==> src/rtl/bcd_disp_pkg.sv <==
// Shared definitions for the BCD scanned display: segment patterns,
// digit-slot indices and the packed 3-digit BCD word.
package bcd_disp_pkg;

    // Active-high segment patterns, bit 0 = segment a ... bit 6 = segment g
    localparam logic [6:0] SEG_0     = 7'h3F;
    localparam logic [6:0] SEG_1     = 7'h06;
    localparam logic [6:0] SEG_2     = 7'h5B;
    localparam logic [6:0] SEG_3     = 7'h4F;
    localparam logic [6:0] SEG_4     = 7'h66;
    localparam logic [6:0] SEG_5     = 7'h6D;
    localparam logic [6:0] SEG_6     = 7'h7D;
    localparam logic [6:0] SEG_7     = 7'h07;
    localparam logic [6:0] SEG_8     = 7'h7F;
    localparam logic [6:0] SEG_9     = 7'h6F;
    localparam logic [6:0] SEG_DASH  = 7'h40;
    localparam logic [6:0] SEG_BLANK = 7'h00;

    // Digit slot indices; the scan visits them in this order
    localparam logic [1:0] DIG_ONES = 2'd0;
    localparam logic [1:0] DIG_TENS = 2'd1;
    localparam logic [1:0] DIG_HUND = 2'd2;

    // Packed BCD word as produced by the upstream binary-to-BCD converter
    typedef struct packed {
        logic [1:0] hund;
        logic [3:0] tens;
        logic [3:0] ones;
    } bcd_word_t;

    // True when either full-width digit holds a non-decimal code
    function automatic logic digit_invalid(input bcd_word_t w);
        return (w.tens > 4'd9) || (w.ones > 4'd9);
    endfunction

endpackage

==> src/rtl/seg7_decode.sv <==
// Combinational 4-bit digit to 7-segment pattern decoder.
// Codes 10..15 render as a dash so a bad digit is visible on the display.
module seg7_decode
    import bcd_disp_pkg::*;
(
    input  logic [3:0] digit,
    output logic [6:0] seg
);

    // Lookup of the segment pattern for one digit
    always_comb begin
        // NOTE: every combinational output gets a value on every path
        // (here via the default arm), otherwise a latch is inferred.
        case (digit)
            4'd0:    seg = SEG_0;
            4'd1:    seg = SEG_1;
            4'd2:    seg = SEG_2;
            4'd3:    seg = SEG_3;
            4'd4:    seg = SEG_4;
            4'd5:    seg = SEG_5;
            4'd6:    seg = SEG_6;
            4'd7:    seg = SEG_7;
            4'd8:    seg = SEG_8;
            4'd9:    seg = SEG_9;
            default: seg = SEG_DASH;
        endcase
    end

endmodule

==> src/rtl/bcd_scan_display.sv <==
// Time-multiplexed 3-digit 7-segment driver fed by a valid/ready BCD stream.
// Incoming values wait in a holding register and are promoted to the
// displayed register only at a frame boundary, so a frame never mixes values.
// Optional build macro LEADING_ZERO_BLANK_EN blanks leading zero digits.
module bcd_scan_display
    import bcd_disp_pkg::*;
#(
    parameter int SCAN_DIV = 50000,
    parameter int DIV_W    = 16
) (
    input  logic       clk,
    input  logic       rst_n,
    input  logic [9:0] bcd_in,
    input  logic       bcd_valid,
    output logic       bcd_ready,
    output logic [6:0] seg,
    output logic [2:0] an,
    output logic       frame_done,
    output logic       digit_err
);

    localparam logic [DIV_W-1:0] DIV_LAST = DIV_W'(SCAN_DIV - 1);

    logic [DIV_W-1:0] prescaler;
    logic [1:0]       idx;
    bcd_word_t        disp_reg;
    bcd_word_t        hold_reg;
    logic             pending;
    logic             tick;
    logic             frame_end;
    logic [3:0]       digit_mux;
    logic [6:0]       digit_seg;
    logic [6:0]       seg_next;

    assign tick      = (prescaler == DIV_LAST);
    assign frame_end = tick && (idx == DIG_HUND);
    assign bcd_ready = !pending;

    // Slot timing: prescaler divides clk, idx steps through the three digits
    always_ff @(posedge clk or negedge rst_n) begin
        if (!rst_n) begin
            prescaler <= '0;
            idx       <= DIG_ONES;
        end else begin
            // NOTE: clocked state uses non-blocking assignments so every flop
            // samples pre-edge values regardless of statement order.
            prescaler <= tick ? '0 : prescaler + 1'b1;
            if (tick) begin
                idx <= (idx == DIG_HUND) ? DIG_ONES : idx + 2'd1;
            end
        end
    end

    // Handshake capture and frame-boundary promotion to the displayed value
    always_ff @(posedge clk or negedge rst_n) begin
        if (!rst_n) begin
            hold_reg  <= '0;
            disp_reg  <= '0;
            pending   <= 1'b0;
            digit_err <= 1'b0;
        end else if (frame_end && pending) begin
            disp_reg  <= hold_reg;
            pending   <= 1'b0;
            digit_err <= digit_invalid(hold_reg);
        end else if (bcd_valid && bcd_ready) begin
            hold_reg <= bcd_in;
            pending  <= 1'b1;
        end
    end

    // Select the digit for the current slot; hundreds is zero-extended
    always_comb begin
        case (idx)
            DIG_ONES: digit_mux = disp_reg.ones;
            DIG_TENS: digit_mux = disp_reg.tens;
            DIG_HUND: digit_mux = {2'b00, disp_reg.hund};
            default:  digit_mux = 4'd0;
        endcase
    end

    seg7_decode u_decode (
        .digit (digit_mux),
        .seg   (digit_seg)
    );

`ifdef LEADING_ZERO_BLANK_EN
    // Blank leading zeros; the ones digit always shows
    always_comb begin
        seg_next = digit_seg;
        if ((idx == DIG_HUND) && (disp_reg.hund == 2'd0)) begin
            seg_next = SEG_BLANK;
        end
        if ((idx == DIG_TENS) && (disp_reg.hund == 2'd0) && (disp_reg.tens == 4'd0)) begin
            seg_next = SEG_BLANK;
        end
    end
`else
    assign seg_next = digit_seg;
`endif

    // Registered display drive and frame-end pulse
    always_ff @(posedge clk or negedge rst_n) begin
        if (!rst_n) begin
            seg        <= SEG_BLANK;
            an         <= 3'b000;
            frame_done <= 1'b0;
        end else begin
            seg        <= seg_next;
            an         <= 3'(3'b001 << idx);
            frame_done <= frame_end;
        end
    end

endmodule

==> config.mk <==
export PLATFORM = asap7
export DESIGN_NAME = bcd_scan_display
export DESIGN_NICKNAME = d
export VERILOG_FILES = /design/src/rtl/bcd_disp_pkg.sv /design/src/rtl/seg7_decode.sv /design/src/rtl/bcd_scan_display.sv
export SDC_FILE = /design/constraint.sdc
export NUM_CORES = 1
export LEC_CHECK = 0
export BUFFER_PORTS_ARGS = -buffer_cell BUFx4_ASAP7_75t_R
export CAP_MARGIN = 0
export CORE_UTILIZATION = 55
export CORNER = TC
export CTS_BUF_LIST = BUFx2_ASAP7_75t_R
export CTS_CLUSTER_DIAMETER = 20
export DETAILED_ROUTE_END_ITERATION = 12
export GPL_ROUTABILITY_DRIVEN = 1
export PLACE_DENSITY = 0.79
export SYNTH_ARGS = -nofsm -noshare
export SYNTH_HDL_FRONTEND = slang
export SYNTH_SLANG_ARGS = --single-unit
export TNS_END_PERCENT = 1
==> constraint.sdc <==
# times in ps, capacitances in fF
create_clock -name clk -period 310 [get_ports clk]
set_clock_uncertainty 15 [all_clocks]
set_input_delay 62 -clock clk [delete_from_list [all_inputs] [get_ports clk]]
set_output_delay 62 -clock clk [all_outputs]
set_load 2 [all_outputs]
# Word-level counts from Yosys, hierarchy flattened
# Memory sizes are Yosys's and may differ from the RTL's. A register that Yosys moved wholly into a read port is not among the register bits.
# Index checks and enable logic that the tools add are counted.
dict set report totals {
  register_bits 44
  wordCells 36
  input_bits 13
  mem_count 1
  out_inout_bits 13
  rom_bits 112
}
# name depth word_bits rd rd_ports_with_merged_regs wr line
set memory_table {}
lappend memory_table {{(name not given)} 16 7 1 1 0 seg7_decode.sv:14} ;# case (digit)
dict set report classes {
  n_reduce_logical 9
  addsub 2
  shifts 1
  magnitude_cmp 2
  n_bitwise 1
  mux 5
  n_eq_ne 3
}
# operator n
set ops {}
lappend ops {{$add 16x1->16 const B} 1}
lappend ops {{$eq 16x16->1 const B} 1}
lappend ops {{$mux 16} 1}
lappend ops {{$pmux 4 s3} 1}
lappend ops {{$gt 4x4->1 const B} 2}
lappend ops {{$logic_and 1x1->1} 3}
lappend ops {{$shl 1x2->3 const A} 1}
lappend ops {{$add 2x1->2 const B} 1}
lappend ops {{$eq 2x1->1 const B} 1}
lappend ops {{$eq 2x2->1 const B} 1}
lappend ops {{$logic_not 1->1} 2}
lappend ops {{$logic_not 2->1} 1}
lappend ops {{$mux 1} 2}
lappend ops {{$mux 2} 1}
lappend ops {{$reduce_and 2->1} 1}
lappend ops {{$reduce_bool 2->1} 1}
lappend ops {{$logic_or 1x1->1} 1}
lappend ops {{$not 1->1} 1}

# Logic depth before layout (Yosys ltp)
# Gate-level depths: netlist of run 1.
dict set report depth {
  depth_word 5
  ltp_mapped 7
  mapped_depth_nobuf 5
}

# Modules after synthesis
# From an unflattened synthesis of run 1, not the netlist that was laid out.
dict set report hier_totals {
  cells_unflattened 247
  area_unflattened_um2 36.800
}
# module area_per_inst_um2 cells_each instances
set modules_own_cells {}
lappend modules_own_cells {bcd_scan_display 34.088 220 1}
lappend modules_own_cells {seg7_decode 2.712 27 1}

# Worst setup path after synthesis of run 1
# Ideal clock, no wire load.
dict set report synth_timing {
  kind {reg-to-reg}
  from {register prescaler[0]}
  to {register prescaler[10]}
  required_ps 276.1
  n_path_buf 0
  setup_slack_ps -2.3
  t_arrival_ps 278.4
  path_stages_with_launch 6
  path_cell_list {DFFASRHQNx1 -> OR5x1 -> OR3x1 -> OR3x1 -> OR2x2 -> XOR2x2}
}
dict set report synth_between {
  elab_chain_len 2
}
# item line
set synth_rtl {}
lappend synth_rtl {{start: declaration} bcd_scan_display.sv:24} ;# logic [DIV_W-1:0] prescaler;
lappend synth_rtl {{start signal: assignment} bcd_scan_display.sv:47} ;# prescaler <= tick ? '0 : prescaler + 1'b1;
lappend synth_rtl {{$add 16x1->16 / $eq 16x16->1 (equally long branches)} {bcd_scan_display.sv:47, bcd_scan_display.sv:35}}
lappend synth_rtl {{$mux 16 (*)} bcd_scan_display.sv:47}
# Mark *: on every way between the ends. The rest lies on a longest branch, timed or not.
# A chain may end at the register's enable or synchronous reset.

# Final worst setup path of run 1
dict set report layout_timing {
  from {register prescaler[1]}
  to {register prescaler[10]}
}
# Same word-level chain as after synthesis.

==> reports/qor.csv, run 1 <==
stage,metric,value,unit
synthesis,async_reset_ff_share,100,%
power,p_clk_share,33.3,%
synthesis,synth-seq-cells,51,
global_route,grt_pass1_vias,1924,
power,vdd_drop_max,1.77,mV
placement,port-buffer-count,25,
power,swShare,32.3,%
synthesis,yosysWarnings,1,
timing,fmax,3280,MHz
placement,gp_congestion,0.526,
floorplanning,core.rowCount,29,
worst_setup_path,r2r_start,prescaler[1],
worst_setup_path,timing.critical_path.buf_inv,0,
run_status,outcome,completed,
layout,nets,324,
clocking,path_clk_slew,48,ps
worst_setup_path,path_delay_family,simple AND/OR/NAND/NOR gates,
global_route,grt.total_usage,6.40,%
drt,vias_per_cell,5.87,
layout,largest_register_ffs,16,
worst_setup_path,cp-end-kind,register,
synthesis,synthCells,221,
clocking,cts_made_buffers,5,
worst_setup_path,path_cells,"OR5x1, OR3x1, OR3x1, OR2x2, XOR2x2",
drt,route.m3.wl,249,µm
power,p_sw,0.0000788,W
drt,drtPass1Iterations,2,
floorplanning,die_w,10.0,µm
floorplanning,io_pins,26,
worst_setup_path,worstPathArrival,332,ps
synthesis,syn-cell-area,35.2,µm²
run,drv_cap,0,
worst_setup_path,r2r-end,prescaler[10],
floorplanning,start_util,56.6,%
global_route,overflow,0,
clocking,clock_path_buffers,2,
worst_setup_path,cp.required,337,ps
layout,antennaDiodeCount,0,
clocking,cts.htree.levels,2,
global_route,grt_max_degree,52,
floorplanning,die_y,10.0,µm
synthesis,ys_top_cells_by_area,"DFFASRHQNx1 (55%), NAND2x1 (6.0%), OA21x2 (4.9%), AND2x2 (4.5%), AOI21x1 (4.3%)",
power,combinationalPowerShare,8.9,%
floorplanning,core_area,62.2,µm²
worst_setup_path,worst-path-max-fanout,5,
placement,dpl.hpwl,368,µm
layout,syn_to_final_growth,22.0,%
synthesis,syn_avg_cell_area,0.159,µm²
timing,max-slew-margin-rel,47.0,%
timing,setup_tns,0,ps
worst_setup_path,reg2regPathDepth,5,
timing,worst_pin_slew,170,ps
worst_setup_path,startpoint_type,register,
drt,antenna_left,0,
clocking,cts-root-buf,BUFx2,
synthesis,yosysTopAreaCell,DFFASRHQNx1,
synthesis,synth.distinct_cells,26,
worst_setup_path,slowest_stage,DFFASRHQNx1,
global_route,grt_first_pass_wirelength,835,µm
worst_setup_path,crit_type,register to register,
drt,wl_m2,190,µm
power,p_per_area,5680,mW/mm²
power,power,0.000244,W
clocking,cts_tree,built,
synthesis,ys_seq_area_share,55.0,%
layout,drive_gt1_share,33.4,%
synthesis,synth_top_flop_cell,DFFASRHQNx1,
drt,drc_errors,0,
layout,nFillCells,318,
timing,report.final.hold_viol_count,0,
timing,period_share,98.5,%
floorplanning,die-area,99.9,µm²
clocking,hold_buffers,0,
drt,routed_wl,495,µm
power,p_seq_share,57.8,%
drt,wl_m4,45,µm
worst_setup_path,r2r_slack,5,ps
drt,wire_per_inst,1.34,µm
hold_path,min_path_type,input port to asynchronous set/reset pin,
worst_setup_path,crit_top_cell,OR3x1,
synthesis,synth_top_area_share,55.0,%
clocking,cts_sinks,51,
clocking,clock_latency,59,ps
worst_setup_path,max_stage_delay,70,ps
timing,period_needed,305,ps
drt,drt-initial-drc-count,36,
drt,via_count,2165,
power,p_leak,35.0,nW
timing,slew_violations,0,
timing,finalSetupViolations,0,
power,internal_power,0.000165,W
[per-layer routing]
metal | share of wire [%] | track usage [%] | up-vias
M6 | 0 | 0 | 0
M3 | 50 | 12.6 | 91
M1 | - | - | 852
M2 | 38 | 14.3 | 1212
M7 | 0 | 0 | -
M4 | 9.1 | 2.59 | 10
M5 | 2.0 | 1.84 | 0
[worst max-delay path by stage]
stage / from / to / slack [ps] / depth (start not counted)
after detailed placement: prescaler[6] / prescaler[10] / 13 / 5
after global routing: prescaler[2] / prescaler[10] / -0.09 / 5
after CTS: prescaler[6] / prescaler[10] / 2 / 5
final: prescaler[1] / prescaler[10] / 5 / 5
after floorplan: prescaler[0] / prescaler[10] / 2 / 5
after global placement: prescaler[6] / prescaler[10] / 18 / 5
[worst reg2reg max path, delay by kind of cell (launching register included)]
kind / cells / stage delay (ps)
xor gates and xnor gates: 1 / 33
DFF: 1 / 70
and+or+nand+nor: 4 / 170
[power by group through the flow]
| stage | registers, W | logic, W | clock network, W |
|---|---|---|---|
| finish | 0.000141 | 0.0000217 | 0.0000812 |
| global placement | 0.000146 | 0.0000212 | 0 |
| floorplan | 0.000146 | 0.0000133 | 0 |
| CTS | 0.000141 | 0.0000216 | 0.0000801 |
| global route | 0.000141 | 0.0000231 | 0.0000849 |
| detailed placement | 0.000146 | 0.0000216 | 0 |
[layout by cell type, fill, tap and decap left out]
master       instances
AO21x1               5
NAND3x1              1
AND3x1               6
AOI211x1             2
AO21x2               1
NAND2x1             24
INVx1               25
OAI21x1              5
INVx4                1
XNOR2x2              2
OR2x2                4
AND2x2              18
INVx3                1
OA211x2              6
BUFx3               16
OR4x1                3
NOR2x1               3
AO22x1               1
AOI22x1              1
DFFASRHQNx1         51
TIEHIx1             51
OA21x2              17
AO211x2              1
XOR2x2               7
BUFx2                5
AOI21x1             13
OR5x1                2
BUFx4               25
OR3x1               14
[kinds of logic (layout without fill, tap and decap cells)]
logic type      Yosys count  in the layout  synth area share [%]
flops                    51             51                  55.0
xor+xnor                  9              9                  4.10
buf+inv                  33             73                  4.81
other cells               1             51                 0.124
simple gates             75             75                  19.1
compound gates           52             52                  16.9
[synth_stat cells, types with 3 or more instances]
master       count
OR3x1           14
NOR2x1           3
AND2x2          18
INVx1           25
AND3x1           6
OR2x2            4
DFFASRHQNx1     51
XOR2x2           7
AOI21x1         13
OAI21x1          5
OR4x1            3
OA211x2          6
NAND2x1         24
AO21x1           5
OA21x2          17
BUFx2            7
[area by class of cell]
type | count | area (µm²) | area share (%)
multi-input combinational | 136 | 14.1 | 32.9
sequential | 51 | 19.3 | 45.0
clock inverter | 2 | 0.160 | 0.374
clock buffer | 5 | 0.365 | 0.849
tie | 51 | 2.23 | 5.20
tap | 58 | 1.69 | 3.94
inverter | 25 | 1.09 | 2.55
timing repair buffer | 41 | 3.95 | 9.20
[per-stage QoR]
step / utilization (%) / instance area, µm² / setup WS, ps / cells / hold WS, ps
after floorplan: - / 37.4 / 1.62 / 271 / 25.8
after global placement: 67.8 / 42.2 / 17.6 / 359 / 45.1
after detailed placement: 67.8 / 42.2 / 12.8 / 359 / 44.3
after CTS: 68.7 / 42.7 / 2.50 / 366 / 5.40
after global routing: 69.1 / 42.9 / -0.0865 / 369 / 3.86
final: 69.1 / 42.9 / 4.68 / 369 / 0.284
[repair_timing]
action                     CTS  global route
resized for setup            0             0
setup endpoints to repair    0             2
setup buffers                0             3
No activity file was read; power rests on OpenSTA's default activity.
==> run 2, diff against run 1 <==
--- a/config.mk
+++ b/config.mk
@@ -7,14 +7,15 @@
 export LEC_CHECK = 0
 export BUFFER_PORTS_ARGS = -buffer_cell BUFx4_ASAP7_75t_R
 export CAP_MARGIN = 0
-export CORE_UTILIZATION = 55
+export CELL_PAD_IN_SITES_DETAIL_PLACEMENT = 1
+export CELL_PAD_IN_SITES_GLOBAL_PLACEMENT = 2
+export CORE_UTILIZATION = 38
 export CORNER = TC
 export CTS_BUF_LIST = BUFx2_ASAP7_75t_R
 export CTS_CLUSTER_DIAMETER = 20
 export DETAILED_ROUTE_END_ITERATION = 12
 export GPL_ROUTABILITY_DRIVEN = 1
-export PLACE_DENSITY = 0.79
+export PLACE_DENSITY_LB_ADDON = 0.1
 export SYNTH_ARGS = -nofsm -noshare
 export SYNTH_HDL_FRONTEND = slang
 export SYNTH_SLANG_ARGS = --single-unit
-export TNS_END_PERCENT = 1
==> run 2 against run 1 <==
Effect of this change: sequential power is essentially flat; sequential cell count is the same; fmax grew 1.1%; non-clock buffer count grew 1; critical path depth is the same; hold slack is essentially flat; combinational power is essentially flat; design area grew 1.2%; first-iteration DRC count grew to 2.7 times the previous value; critical path type unchanged; largest power group unchanged; highest routed layer unchanged.
==> reports/qor.csv, run 2 (synthesized netlist as in run 1, its figures left out) <==
stage,metric,value,unit,change
clocking,clock_path_buffers,2,,unchanged
drt,routed_wl,564,µm,+14%
run_status,outcome,completed,,
timing,report.final.hold_viol_count,0,,unchanged
worst_setup_path,worstPathArrival,327,ps,-5 ps
placement,port-buffer-count,25,,unchanged
floorplanning,die-area,135,µm²,+35%
drt,antenna_left,0,,unchanged
global_route,grt_max_degree,52,,unchanged
hold_path,min_path_type,input port to asynchronous set/reset pin,,
timing,hold_slack,0.283,ps,-0.00150 ps
worst_setup_path,crit_type,register to register,,
worst_setup_path,startpoint_type,register,,
run,drv_cap,0,,unchanged
drt,wl_m4,32,µm,-29%
layout,final_cell_mix,"DFFASRHQNx1 (51), TIEHIx1 (51), INVx1 (25), BUFx4 (25), NAND2x1 (24)",,
layout,syn_to_final_growth,23.5,%,
drt,route.m3.wl,270,µm,+8.4%
placement,placed_cells,373,,+3.9%
global_route,grt_first_pass_wirelength,980,µm,+17%
drt,wl_m2,249,µm,+31%
worst_setup_path,r2r_start,prescaler[4],,
drt,drtPass1Iterations,4,,+2
clocking,cts.htree.levels,2,,unchanged
drt,wire_per_inst,1.47,µm,+9.8%
floorplanning,die_w,11.6,µm,+16%
clocking,cts_sinks,51,,unchanged
drt,vias_per_cell,5.68,,-3.3%
timing,slew_violations,0,,unchanged
timing,period_share,97.4,%,-1.1 points
worst_setup_path,cp.required,335,ps,-2 ps
floorplanning,start_util,39.0,%,-18 points
drt,drt-initial-drc-count,97,,+170%
floorplanning,io_pins,26,,unchanged
floorplanning,core_area,90.3,µm²,+45%
drt,drc_errors,0,,unchanged
global_route,grt_pass1_vias,2094,,+8.8%
floorplanning,die_y,11.6,µm,+16%
worst_setup_path,r2r_slack,8,ps,+3 ps
layout,nets,325,,+0.31%
timing,period_needed,302,ps,-3.31 ps
timing,worst_pin_slew,178,ps,+7.92 ps
worst_setup_path,critPathLaunch,prescaler[4],,
floorplanning,core.rowCount,35,,+21%
timing,setup_tns,0,ps,unchanged
timing,rsz0062_at_grt,no,,
worst_setup_path,cp-end-kind,register,,
placement,dpl.hpwl,416,µm,+13%
worst_setup_path,worst-path-max-fanout,12,,+7
drt,via_count,2174,,+0.42%
clocking,clock_latency,60,ps,about the same
timing,max-slew-margin-rel,44.5,%,-2.5 points
global_route,grt.total_usage,5.52,%,-0.88 points
timing,fmax,3310,MHz,+1.1%
layout,largest_register_ffs,16,,unchanged
layout,antennaDiodeCount,0,,unchanged
clocking,cts_tree,built,,
power,p_leak,35.3,nW,+0.87%
clocking,hold_buffers,0,,unchanged
power,vdd_drop_max,2.23,mV,+26%
timing,finalSetupViolations,0,,unchanged
power,power,0.000249,W,+1.9%
clocking,cts-root-buf,BUFx2,,
layout,stdcell_count,383,,+3.8%
layout,drive_gt1_share,33.9,%,+0.43 points
placement,gp_congestion,0.500,,-5.1%
global_route,overflow,0,,unchanged
power,p_per_area,5720,mW/mm²,+0.71%
clocking,path_clk_slew,50,ps,+2 ps
clocking,cts_made_buffers,5,,unchanged
[run 2: cell types whose count changed in the layout (fill, tap and decap cells not counted), sizes merged]
cell	change
BUF	+1
INV	+1
[run 2: critical path: stages (launching register included)]
cell and delay [ps]:
DFFASRHQNx1 84, INVx1 13, OR5x1 50, OR4x1 69, AND2x2 37, AOI21x1 12
[run 2: layout make-up]
type,count,area (µm²)
Tie cell,51,2.23
Clock buffer,5,0.365
Sequential cell,51,19.3
Fill cell,619,46.9
Tap cell,70,2.04
Clock inverter,3,0.248
Inverter,25,1.09
Timing Repair Buffer,42,4.04
Multi-Input combinational cell,136,14.1
[run 2: power breakdown]
group | internal [W] | leakage [nW] | switching (W)
registers | 0.000135 | 8.43 | 0.00000571
logic | 0.0000101 | 26.3 | 0.0000115
clock network | 0.0000213 | 0.622 | 0.0000647
total | 0.000167 | 35.3 | 0.0000819
[run 2: metal layers]
layer  track usage (%)  part of all wire (%)
M2                13.3                    44
M3                10.7                    48
M5                1.41                   2.1
M4                1.74                   5.7
M7                   0                     0
M6                   0                     0
[run 2: path summary, 6_finish.rpt]
check,to,cells after the start
hold / removal,prescaler[15],1
setup / recovery,disp_reg[5],5
min in group clk,hold_reg[3],2
max in group asynchronous,disp_reg[1],1
hold reg to reg,disp_reg[8],1
setup reg to reg,disp_reg[5],5
[run 2: stage by stage]
stage               cell area (µm²)  utilization (%)  setup WS, ps
CTS                            43.3             47.9         0.715
finish                         43.5             48.1          7.99
global route                   43.5             48.1         0.318
global placement               42.7             47.2          16.2
detailed placement             42.7             47.2          11.3
floorplan                      37.4                -          1.62
[run 2: timing repair]
action,4_1_cts,5_1_grt
setup buffers,0,2
endpoints found under the hold margin,0,0
gates resized for setup,0,0
setup endpoints to repair,0,2
==> run 3, diff against run 2 <==
--- a/config.mk
+++ b/config.mk
@@ -5,11 +5,12 @@
 export SDC_FILE = /design/constraint.sdc
 export NUM_CORES = 1
 export LEC_CHECK = 0
+export ABC_AREA = 1
 export BUFFER_PORTS_ARGS = -buffer_cell BUFx4_ASAP7_75t_R
 export CAP_MARGIN = 0
 export CELL_PAD_IN_SITES_DETAIL_PLACEMENT = 1
 export CELL_PAD_IN_SITES_GLOBAL_PLACEMENT = 2
-export CORE_UTILIZATION = 38
+export CORE_UTILIZATION = 39
 export CORNER = TC
 export CTS_BUF_LIST = BUFx2_ASAP7_75t_R
 export CTS_CLUSTER_DIAMETER = 20
==> run 3 against run 2 <==
Effect of this change: fmax increased by 4.1%; combinational power up 15%; area after synthesis rose by 17%; count of clock-buffer cells in the layout up 1; sequential share of layout area is 4.2 points lower; power shrank 1.1%; global-route usage shrank 0.22 points; worst setup slack better by 12 ps; design area rose by 10%; register-to-register slack improved by 12 ps; hold slack better by 3.2 ps; via count increased by 4.0%; critical endpoint is now disp_reg[4]; largest power group unchanged.
==> reports/qor.csv, run 3 <==
stage,metric,value,unit,change
run_status,outcome,completed,,
placement,dpl.hpwl,464,µm,+12%
worst_setup_path,r2r_slack,20,ps,+12 ps
clocking,path_clk_slew,45,ps,-5 ps
synthesis,synth.distinct_cells,32,,+23%
run,drv_cap,0,,unchanged
global_route,overflow,0,,unchanged
synthesis,synthAdderAreaFrac,0,%,unchanged
worst_setup_path,cp-end-kind,register,,
synthesis,synth_top_flop_cell,DFFASRHQNx1,,
floorplanning,start_util,40.3,%,+1.4 points
layout,utilization,47.1,%,-1.0 points
layout,syn_to_final_growth,16.8,%,
drt,antenna_left,0,,unchanged
timing,hold_slack,3.50,ps,+3.21 ps
clocking,cts_made_buffers,5,,unchanged
timing,period_needed,290,ps,-12.0 ps
synthesis,synth_top_area_share,47.0,%,-7.9 points
power,power,0.000246,W,-1.1%
synthesis,synth_comb_area_leader,simple AND/OR/NAND/NOR gates,,
global_route,grt_max_degree,52,,unchanged
timing,rsz0062_at_grt,no,,
floorplanning,core_area,102,µm²,+13%
layout,largest_register_ffs,16,,unchanged
worst_setup_path,r2r-end,disp_reg[4],,
timing,max-slew-margin-rel,62.8,%,+18 points
worst_setup_path,worstPathArrival,316,ps,-11 ps
timing,period_share,93.5,%,-3.9 points
layout,drive_gt1_share,23.4,%,-10 points
power,p_leak,35.9,nW,+1.6%
timing,worst_pin_slew,119,ps,-58.7 ps
floorplanning,die-area,150,µm²,+11%
placement,placed_cells,416,,+12%
synthesis,ys_seq_area_share,47.0,%,-7.9 points
synthesis,yosysWarnings,1,,unchanged
synthesis,synthCells,271,,+23%
hold_path,min_path_type,input port to asynchronous set/reset pin,,
floorplanning,core.rowCount,37,,+5.7%
global_route,grt.total_usage,5.30,%,-0.22 points
synthesis,yosysTopAreaCell,DFFASRHQNx1,,
clocking,cts_setup_buffers,0,,unchanged
synthesis,async_reset_ff_share,100,%,unchanged
synthesis,synth_compound_area_share,11.7,%,-5.1 points
clocking,cts-root-buf,BUFx2,,
timing,report.final.hold_viol_count,0,,unchanged
drt,vias_per_cell,5.33,,-6.1%
drt,wire_per_inst,1.41,µm,-4.2%
floorplanning,io_pins,26,,unchanged
synthesis,syn_avg_cell_area,0.152,µm²,-4.7%
worst_setup_path,crit_type,register to register,,
worst_setup_path,reg2regPathDepth,7,,+2
worst_setup_path,cp.required,336,ps,about the same
synthesis,synth-simple-area-share,28.6,%,+9.4 points
power,vdd_drop_max,2.08,mV,-7.0%
timing,setup_tns,0,ps,unchanged
global_route,grt_first_pass_wirelength,1.04,mm,+6.5%
power,p_per_area,5120,mW/mm²,-10%
synthesis,synth-xor-area-share,3.94,%,-0.17 points
drt,routed_wl,598,µm,+6.0%
synthesis,syn-cell-area,41.1,µm²,+17%
synthesis,synth_commonest_cells,"DFFASRHQNx1 (51), INVx1 (51), NOR2x1 (32), AOI21x1 (21), AO21x1 (16)",,
clocking,cts_sinks,51,,unchanged
placement,gp_congestion,0.500,,about the same
worst_setup_path,r2r_start,prescaler[0],,
clocking,cts_tree,built,,
worst_setup_path,worst-path-max-fanout,11,,-1
layout,nets,362,,+11%
clocking,clock_latency,58,ps,-2 ps
floorplanning,die_y,12.3,µm,+5.5%
drt,drtPass1Iterations,2,,-2
drt,drt-initial-drc-count,40,,-59%
clocking,hold_buffers,0,,unchanged
timing,finalSetupViolations,0,,unchanged
layout,final_cell_mix,"INVx1 (51), DFFASRHQNx1 (51), TIEHIx1 (51)",,
synthesis,ys_top_cells_by_area,"DFFASRHQNx1 (47%), NOR2x1 (6.8%), AOI21x1 (6.0%), INVx1 (5.4%), NOR3x1 (5.1%)",,
clocking,clock_path_buffers,2,,unchanged
clocking,cts.htree.levels,2,,unchanged
timing,fmax,3450,MHz,+4.1%
global_route,grt_pass1_vias,2332,,+11%
clocking,cts_resized,0,,unchanged
drt,via_count,2261,,+4.0%
floorplanning,die_w,12.3,µm,+5.5%
synthesis,synth-seq-cells,51,,unchanged
placement,port-buffer-count,25,,unchanged
worst_setup_path,startpoint_type,register,,
drt,drc_errors,0,,unchanged
layout,antennaDiodeCount,0,,unchanged
layout,stdcell_count,424,,+11%
timing,slew_violations,0,,unchanged
[run 3: changes by cell type in the layout (fill, tap and decap cells not counted), sizes merged, moves of 4 or more]
cell	change
NOR2	+41
INV	+30
NOR3	+14
OA21	-14
OR3	-14
AND2	-11
BUF	-11
AO21	+10
NAND2	-10
AOI21	+8
NAND3	+6
OA211	-6
AND3	+4
[run 3: cells by family after synthesis]
family / Yosys count
compound gates: 45
xor+xnor: 10
buf+inv: 65
flops: 51
other cells: 1
simple gates: 99
[run 3: report_power, final]
part / internal [W] / leakage [nW] / switching (W)
Sequential: 0.000135 / 8.40 / 0.00000370
Combinational: 0.0000102 / 26.9 / 0.0000148
Clock: 0.0000214 / 0.512 / 0.0000611
Total: 0.000166 / 35.9 / 0.0000796
[run 3: worst max-delay path by stage]
| stage | to | startpoint | cells after the start | slack, ps |
|---|---|---|---|---|
| final | disp_reg[4] | prescaler[0] | 7 | 20 |
| after global routing | disp_reg[4] | prescaler[0] | 7 | 10 |
| after CTS | disp_reg[4] | prescaler[0] | 7 | 18 |
| after detailed placement | seg[5] | idx[1] | 6 | 23 |
| after global placement | seg[1] | idx[1] | 6 | 25 |
| after floorplan | seg[1] | idx[1] | 7 | 45 |
[run 3: worst max-delay path, stage by stage, from the launching register on]
cell,delay [ps]
DFFASRHQNx1,82
NOR2x2,26
AND2x4,30
NAND2x2,14
INVx2,12
NAND3x2,45
NOR3x1,33
NOR2x2,12
[run 3: final cells by class]
cell class / instances / area (µm²)
Tie cell: 51 / 2.23
Timing Repair Buffer: 30 / 2.99
Clock inverter: 2 / 0.117
Tap cell: 74 / 2.16
Sequential cell: 51 / 19.3
Clock buffer: 6 / 0.437
Fill cell: 672 / 53.9
Multi-Input combinational cell: 154 / 18.2
Inverter: 56 / 2.58
[run 3: per-layer routing]
layer / vias up / track usage (%) / wire, µm
M6: 0 / 0 / 0
M3: 61 / 10.0 / 281
M4: 11 / 2.07 / 34
M5: 0 / 1.37 / 13
M2: 1259 / 12.6 / 269
M7: - / 0 / 0
M1: 930 / - / -
[run 3: metrics by stage]
| step | cell area (µm²) | setup WS [ps] |
|---|---|---|
| floorplan | 43.3 | 45.3 |
| global placement | 47.5 | 25.0 |
| detailed placement | 47.5 | 23.2 |
| CTS | 48.0 | 18.1 |
| global route | 48.0 | 10.1 |
| finish | 48.0 | 20.0 |
